===== config.mk =====
export PLATFORM = asap7
export DESIGN_NAME = weight_buf_writer
export DESIGN_NICKNAME = d
export VERILOG_FILES = /design/src/rtl/weight_buf_writer.sv
export SDC_FILE = /design/constraint.sdc
export NUM_CORES = 1
export LEC_CHECK = 0
export BUFFER_PORTS_ARGS = -buffer_cell BUFx2_ASAP7_75t_R
export CORE_MARGIN = 1
export CORE_UTILIZATION = 47
export CORNER = BC
export DETAILED_ROUTE_END_ITERATION = 12
export GPL_ROUTABILITY_DRIVEN = 1
export PLACE_DENSITY = 0.81
export SLEW_MARGIN = 25
export SYNTH_ARGS = -nofsm -noshare
export SYNTH_HDL_FRONTEND = slang
export SYNTH_SLANG_ARGS = --single-unit
export TNS_END_PERCENT = 10

===== constraint.sdc =====
# times in ps, capacitances in fF
create_clock -name clk -period 430 [get_ports clk]
set_clock_uncertainty 10 [all_clocks]
set_input_delay 86 -clock clk [delete_from_list [all_inputs] [get_ports clk]]
set_output_delay 86 -clock clk [all_outputs]
set_load 1 [all_outputs]

===== src/rtl/weight_buf_writer.sv =====
`default_nettype none
// ============================================================================
// Module      : weight_buf_writer
// Description : Write-side controller for the weight buffer. Accepts
//               OUTPUT_NUM weight words over valid/ready, writes them to
//               addresses 0..OUTPUT_NUM-1, then holds the buffer full until
//               the read side releases it.
// Revision    : 1.0 - initial release
// ============================================================================
module weight_buf_writer #(
  parameter int DATA_W     = 16,
  parameter int MEM_ADDR   = 4,
  parameter int OUTPUT_NUM = 14
) (
  input  logic                clk,
  input  logic                reset,
  input  logic                start_i,
  input  logic                release_i,
  input  logic                in_valid_i,
  input  logic [DATA_W-1:0]   in_data_i,
  output logic                in_ready_o,
  output logic                wr_en_o,
  output logic [MEM_ADDR-1:0] wr_addr_o,
  output logic [DATA_W-1:0]   wr_data_o,
  output logic                load_done_o,
  output logic                buf_full_o,
  output logic                busy_o
);

  localparam logic [MEM_ADDR-1:0] C_LAST_ADDR = MEM_ADDR'(OUTPUT_NUM - 1);

  typedef enum logic [1:0] {
    IDLE = 2'd0,
    LOAD = 2'd1,
    FULL = 2'd2
  } state_t;

  state_t              state_q, state_d;
  logic [MEM_ADDR-1:0] wr_cnt_q, wr_cnt_d;
  logic                wr_en_q, wr_en_d;
  logic [MEM_ADDR-1:0] wr_addr_q, wr_addr_d;
  logic [DATA_W-1:0]   wr_data_q, wr_data_d;
  logic                load_done_q, load_done_d;
  logic                w_accept;
  logic                w_last;

  // Handshake flags are decoded from the state register only, so in_ready
  // drops the cycle after the final accept and no extra word slips in.
  always_comb begin
    w_accept = in_valid_i && (state_q == LOAD);
    w_last   = (wr_cnt_q == C_LAST_ADDR);
  end

  // Next-state, write counter and registered memory-port values.
  always_comb begin
    state_d     = state_q;
    wr_cnt_d    = wr_cnt_q;
    wr_en_d     = 1'b0;
    wr_addr_d   = wr_addr_q;
    wr_data_d   = wr_data_q;
    load_done_d = 1'b0;
    case (state_q)
      IDLE: begin
        if (start_i) begin
          state_d  = LOAD;
          wr_cnt_d = '0;
        end
      end
      LOAD: begin
        if (w_accept) begin
          wr_en_d   = 1'b1;
          wr_addr_d = wr_cnt_q;
          wr_data_d = in_data_i;
          if (w_last) begin
            wr_cnt_d    = '0;
            state_d     = FULL;
            load_done_d = 1'b1;
          end else begin
            wr_cnt_d = wr_cnt_q + 1'b1;
          end
        end
      end
      FULL: begin
        // A release with a simultaneous start refills back-to-back.
        if (release_i) begin
          if (start_i) begin
            state_d  = LOAD;
            wr_cnt_d = '0;
          end else begin
            state_d = IDLE;
          end
        end
      end
      default: begin
        state_d  = IDLE;
        wr_cnt_d = '0;
      end
    endcase
  end

  // State and output registers; reset dominates every other input.
  always_ff @(posedge clk) begin
    if (reset) begin
      state_q     <= IDLE;
      wr_cnt_q    <= '0;
      wr_en_q     <= 1'b0;
      wr_addr_q   <= '0;
      wr_data_q   <= '0;
      load_done_q <= 1'b0;
    end else begin
      state_q     <= state_d;
      wr_cnt_q    <= wr_cnt_d;
      wr_en_q     <= wr_en_d;
      wr_addr_q   <= wr_addr_d;
      wr_data_q   <= wr_data_d;
      load_done_q <= load_done_d;
    end
  end

  // Output mapping.
  always_comb begin
    in_ready_o  = (state_q == LOAD);
    busy_o      = (state_q == LOAD);
    buf_full_o  = (state_q == FULL);
    wr_en_o     = wr_en_q;
    wr_addr_o   = wr_addr_q;
    wr_data_o   = wr_data_q;
    load_done_o = load_done_q;
  end

endmodule
`default_nettype wire

==> run metrics, run 1 <==
outcome=complete, no violations; fin crit period=251 ps; Yosys reg bits=28; smallest hold slack=31.9 ps; residual overflow from global routing=0; setup bufs post-CTS=0; Syn Nets=160; commonest non-fill, non-tap cell in the layout=BUFx2; RSZ-0062 raised after global routing=no; worst-margin pin slew=99.8 ps; area of the multi-input gates=7.87 um2; # diodes=0; largest net degree at the start of global routing=26; share of Yosys cell area claimed by the top area cell type=0.449; maxcap violations=0; DR WL/cell=1.44 um; Resize count post-CTS=0; Slew headroom=0.688; die area=67.5 um2; most frequent cells in the layout=48 x BUFx2, 28 x DFFHQNx1, 27 x INVx1; synth top area cells=DFFHQNx1 45%, OA211x2 12%, OR2x2 8.2%; Yosys cell types=27; Die H=8.22 um; cts hold-fix bufs=0; remaining antenna violation count=0; Initial DRT Pass Iterations=2; total core area=36.6 um2; DIE WIDTH=8.22 um; ratio of cells with drive above 1 in the final layout=0.564; CTS tree=done; cts bufs inserted=3; synthesized cell area=18.2 um2; Worst Setup Path Type=register to output port; wl on M2=132 um; routed vias/inst=5.70; post-route core utilization=0.605; post-DP HPWL=249 um; Max Used Layer=M5; clock latency on the worst-skew pair=37 ps; Power Density=8560 nW/um2; Synth Warn #=1; vias in the first global route=1,291; slowest stage delay, CP=68 ps; Max Buffers Root-to-Sink=2; Sink Count=28; Root Driver=BUFx2; first-pass GRT wire length=551 um; final wirelength=322 um; Global Route Usage Sum=0.0626; Required @ worst endpoint=334 ps; initial core utilization=0.497; Worst-path clk slew=32 ps; fmax=3.99 GHz; flop2flop setup slack=242 ps; startpoint types=register; leading area contributor after synthesis=DFFHQNx1; Slew Viols, Final=0; DRC Markers=0; Worst EP arrival=155 ps; Crit-path slowest cell=DFFHQNx1; placer congestion estimate=0.499; Final period util=0.584; Hold Vio Cnt, Final=0; Leak=14.0 nW; syn avg cell area=0.131 um2; drt initial violations=39; Power Total=0.189 mW; buffers added on ports=45; HP Class=register to register; sequential area share after synthesis=0.449; Worst Path Max Fanout=10; Reg area=8.16 um2; H-tree depth=1; filler instances=203; via count=1,270; I/O Pins=46; Final Setup Violations=0; delay-heaviest family, CP=flip-flops; cell count after synthesis=139; synthesis-to-layout area growth=21.8%; buffer and inverter count on the worst path=1; endpoint class of the critical path=output port; CP Cell Sequence=AND2x2 > BUFx2; DR WL M3=140 um; M4 WL=23 um; setup TNS=0 ps; maximum vdd drop=2.42 mV; final net count=202; row count=22
## power by group
part	internal [mW]	total, mW	switching (mW)
Combinational	0.0219	0.0407	0.0188
Sequential	0.108	0.111	0.00358
Clock	0.00964	0.0373	0.0277
Total	0.139	0.189	0.0500
## synthesized netlist by cell type
master and number:
DFFHQNx1 28, INVx1 27, OA211x2 19, OR2x2 17, AND2x2 6, BUFx2 4, NAND2x1 4, OA21x2 4
OR3x1 4, BUFx6f 3, OAI21x1 3, AND3x1 2, AND4x1 2, AO21x1 2, AO31x2 2, AND3x2 1
AND5x1 1, AO221x1 1, AOI211x1 1, AOI21x1 1, BUFx3 1, INVx2 1, INVx3 1, NOR2x1 1
OA31x2 1, OR3x2 1, OR4x1 1
## final cells by class
cell class / instances / area share
timing repair buffer: 45 / 0.148
clock buffer: 3 / 0.00988
sequential: 28 / 0.369
multi-input combinational: 74 / 0.356
tap: 44 / 0.0580
inverter: 29 / 0.0593
## state kept, by name, summed over array words and instances, names as in the netlist
name         cells
wr_en_o          1
wr_cnt_q         4
load_done_o      1
wr_addr_o        4
state_q          2
wr_data_o       16
## logic make-up after synthesis
kind of cell	synth area share
simple gates	0.198
buf+inv	0.117
compound gates	0.235
flops	0.449
## worst paths after layout
check | depth (start not counted) | startpoint | end
worst max register to register | 4 | state_q[1] | wr_data_o[9]
worst min-delay path | 1 | wr_addr_o[0] | wr_addr_o[0]
worst max-delay path | 2 | state_q[1] | in_ready_o
worst min register to register | 1 | wr_addr_o[0] | wr_addr_o[0]
## routing by layer
layer / up-vias / GRT usage
M5: 0 / 0.0374
M7: - / 0
M1: 536 / -
M2: 646 / 0.134
M6: 0 / 0
M4: 24 / 0.0190
M3: 64 / 0.118
## through the flow
step                      instances  worst slack (ps)  instance area (um2)
after detailed placement        220               198                 21.9
final                           223               179                 22.1
after CTS                       223               179                 22.1
after global placement          220               201                 21.9
after floorplan                 139               229                 18.2
after global routing            223               174                 22.1
No activity file was read; power rests on OpenSTA's default activity.
==> inputs of run 2 (changes only) <==
--- a/config.mk
+++ b/config.mk
@@ -7,11 +7,11 @@
 export LEC_CHECK = 0
 export BUFFER_PORTS_ARGS = -buffer_cell BUFx2_ASAP7_75t_R
 export CORE_MARGIN = 1
-export CORE_UTILIZATION = 47
+export CORE_UTILIZATION = 46
 export CORNER = BC
 export DETAILED_ROUTE_END_ITERATION = 12
 export GPL_ROUTABILITY_DRIVEN = 1
-export PLACE_DENSITY = 0.81
+export PLACE_DENSITY = 0.83
 export SLEW_MARGIN = 25
 export SYNTH_ARGS = -nofsm -noshare
 export SYNTH_HDL_FRONTEND = slang
==> constraint.sdc (replaced) <==
# times in ps, capacitances in fF
create_clock -name clk -period 219 [get_ports clk]
set_clock_uncertainty 10 [all_clocks]
set_input_delay 43.8 -clock clk [delete_from_list [all_inputs] [get_ports clk]]
set_output_delay 43.8 -clock clk [all_outputs]
set_load 1 [all_outputs]
==> run 2 against run 1 <==
- register-to-register slack worse by 200 ps
- clock power grew 110%
- worst setup slack got worse by 160 ps
- count of clock-buffer cells in the layout unchanged
- critical endpoint is now busy_o
==> run metrics, run 2 (same netlist as run 1, synthesis figures left out) <==
Slew Viols, Final=0 (unchanged); via count=1,297 (was 1,270); Gate power share=0.217 (was 0.215); RSZ-0062 raised after global routing=no (unchanged); Resize count post-CTS=0 (unchanged); Non-Filler Instances=226 (was 223); H-tree depth=1 (unchanged); maximum vdd drop=5.51 mV (was 2.42 mV); Hold Path Origin=reset (was wr_addr_o[0]); Crit-path slowest cell=DFFHQNx1 (unchanged); Power Density=16,900 nW/um2 (was 8560 nW/um2); CP Cell Sequence=INVx2 > AND2x2 > BUFx2 (was AND2x2 > BUFx2); buffers added on ports=45 (unchanged); worst r2r src=state_q[0] (was state_q[1]); Hold Vio Cnt, Final=0 (unchanged); Worst Path Max Fanout=9 (was 10); Hold Path Stages=2 (was 1); internal power=0.278 mW (was 0.139 mW); fin crit period=204 ps; vias in the first global route=1,267 (was 1,291); Slew headroom=0.684 (was 0.688); DRC Markers=0 (unchanged); startpoint types=register (unchanged); outcome=complete, no violations (unchanged); filler instances=193 (was 203); drt initial violations=31 (was 39); remaining antenna violation count=0 (unchanged); HP Class=primary input to register (was register to register); DIE WIDTH=8.28 um (was 8.22 um); total core area=36.9 um2 (was 36.6 um2); CTS tree=done (unchanged); Die H=8.28 um (was 8.22 um); dpl cells=222 (was 220); row count=22 (unchanged); placer congestion estimate=0.514 (was 0.499); post-DP HPWL=258 um (was 249 um); Sink Count=28 (unchanged); routed vias/inst=5.74 (was 5.70); first-pass GRT wire length=543 um (was 551 um); largest net degree at the start of global routing=26 (unchanged); switch share=0.269 (was 0.264); worst hold endpoint=state_q[1] (was wr_addr_o[0]); ratio of cells with drive above 1 in the final layout=0.571 (was 0.564); clock latency on the worst-skew pair=38 ps (was 37 ps); most frequent cells in the layout=48 x BUFx2, 28 x DFFHQNx1, 27 x INVx1 (unchanged); synthesis-to-layout area growth=23.5% (was 21.8%); DR WL/cell=1.44 um (about the same); Global Route Usage Sum=0.0615 (was 0.0626); fmax=4.90 GHz; Flop pwr share=0.574 (was 0.588); Reg area=8.16 um2 (unchanged); commonest non-fill, non-tap cell in the layout=BUFx2 (unchanged); area of the multi-input gates=7.87 um2 (unchanged); Worst EP arrival=150 ps (was 155 ps); endpoint class of the critical path=output port (unchanged); Worst R2R End=wr_data_o[12] (was wr_data_o[9]); I/O Pins=46 (unchanged); final wirelength=325 um (was 322 um); slowest stage delay, CP=52 ps (was 68 ps); Reg2Reg Depth=4 (unchanged); cts hold-fix bufs=0 (unchanged); setup bufs post-CTS=0 (unchanged); setup TNS=0 ps (unchanged); Max Buffers Root-to-Sink=2 (unchanged); flop2flop setup slack=43 ps (was 242 ps); final net count=204 (was 202); Final Setup Violations=0 (unchanged); maxcap violations=0 (unchanged); # diodes=0 (unchanged); initial core utilization=0.493 (was 0.497); die area=68.6 um2 (was 67.5 um2); Required @ worst endpoint=165 ps (was 334 ps); Final period util=0.932; Leak=14.4 nW (was 14.0 nW); cts bufs inserted=3 (unchanged); Largest register FFs=16 (unchanged); Initial DRT Pass Iterations=3 (was 2); Worst-path clk slew=34 ps (was 32 ps); Worst Setup Path Type=register to output port (unchanged); residual overflow from global routing=0 (unchanged); worst-margin pin slew=101 ps (was 99.8 ps); Net Switching=0.102 mW (was 0.0500 mW); part of the power in the clock network=0.209 (was 0.197); Root Driver=BUFx2 (unchanged)
[run 2: layout make-up]
| type | instances | area share |
|---|---|---|
| Sequential cell | 28 | 0.364 |
| Multi-Input combinational cell | 74 | 0.351 |
| Timing Repair Buffer | 47 | 0.157 |
| Inverter | 29 | 0.0585 |
| Tap cell | 44 | 0.0572 |
| Clock buffer | 3 | 0.00975 |
| Clock inverter | 1 | 0.00325 |
[run 2: how the worst max path moves through the flow]
| stage | startpoint | endpoint | slack [ps] | cells past startpoint |
|---|---|---|---|---|
| floorplan | state_q[0] | wr_addr_o[2] | 56 | 5 |
| global placement | in_valid_i | wr_data_o[13] | 32 | 5 |
| detailed placement | in_valid_i | wr_data_o[0] | 31 | 5 |
| CTS | state_q[0] | busy_o | 13 | 3 |
| global route | state_q[0] | in_ready_o | 8 | 3 |
| finish | state_q[0] | busy_o | 15 | 3 |
[run 2: per-layer routing]
metal  vias to the layer above  global-route usage  share of wire  wire length (um)
M1                         541                   -              -                 -
M7                           -                   0              0                 0
M4                          22              0.0250           0.12                39
M5                           0              0.0281          0.055                18
M2                         654               0.133           0.38               125
M3                          80               0.115           0.44               142
M6                           0                   0              0                 0
[run 2: critical path, delay by kind of cell (launching register included)]
| family | cells | cell delay [ps] |
|---|---|---|
| buffers and inverters | 2 | 37 |
| DFF | 1 | 52 |
| and+or+nand+nor | 1 | 24 |
[run 2: power groups by stage]
| stage | clock (mW) | sequential, mW | combinational (mW) |
|---|---|---|---|
| final | 0.0794 | 0.218 | 0.0827 |
| after global routing | 0.0857 | 0.219 | 0.0870 |
| after CTS | 0.0822 | 0.218 | 0.0834 |
| after detailed placement | 0 | 0.226 | 0.0831 |
| after global placement | 0 | 0.225 | 0.0817 |
| after floorplan | 0 | 0.224 | 0.0596 |
[run 2: metrics by stage]
| stage | utilization | total power [mW] | instance area, um2 | hold slack, ps | worst slack [ps] |
|---|---|---|---|---|---|
| 3_5_place_dp | 0.600 | 0.309 | 22.1 | 30.5 | 30.8 |
| 5_1_grt | 0.608 | 0.392 | 22.4 | 0.0532 | 7.72 |
| 6_report | 0.608 | 0.380 | 22.4 | 1.34 | 14.8 |
| 2_1_floorplan | - | 0.284 | 18.2 | 28.5 | 56.4 |
| 4_1_cts | 0.608 | 0.384 | 22.4 | 0.457 | 13.3 |
| 3_3_place_gp | 0.600 | 0.307 | 22.1 | 30.6 | 32.2 |
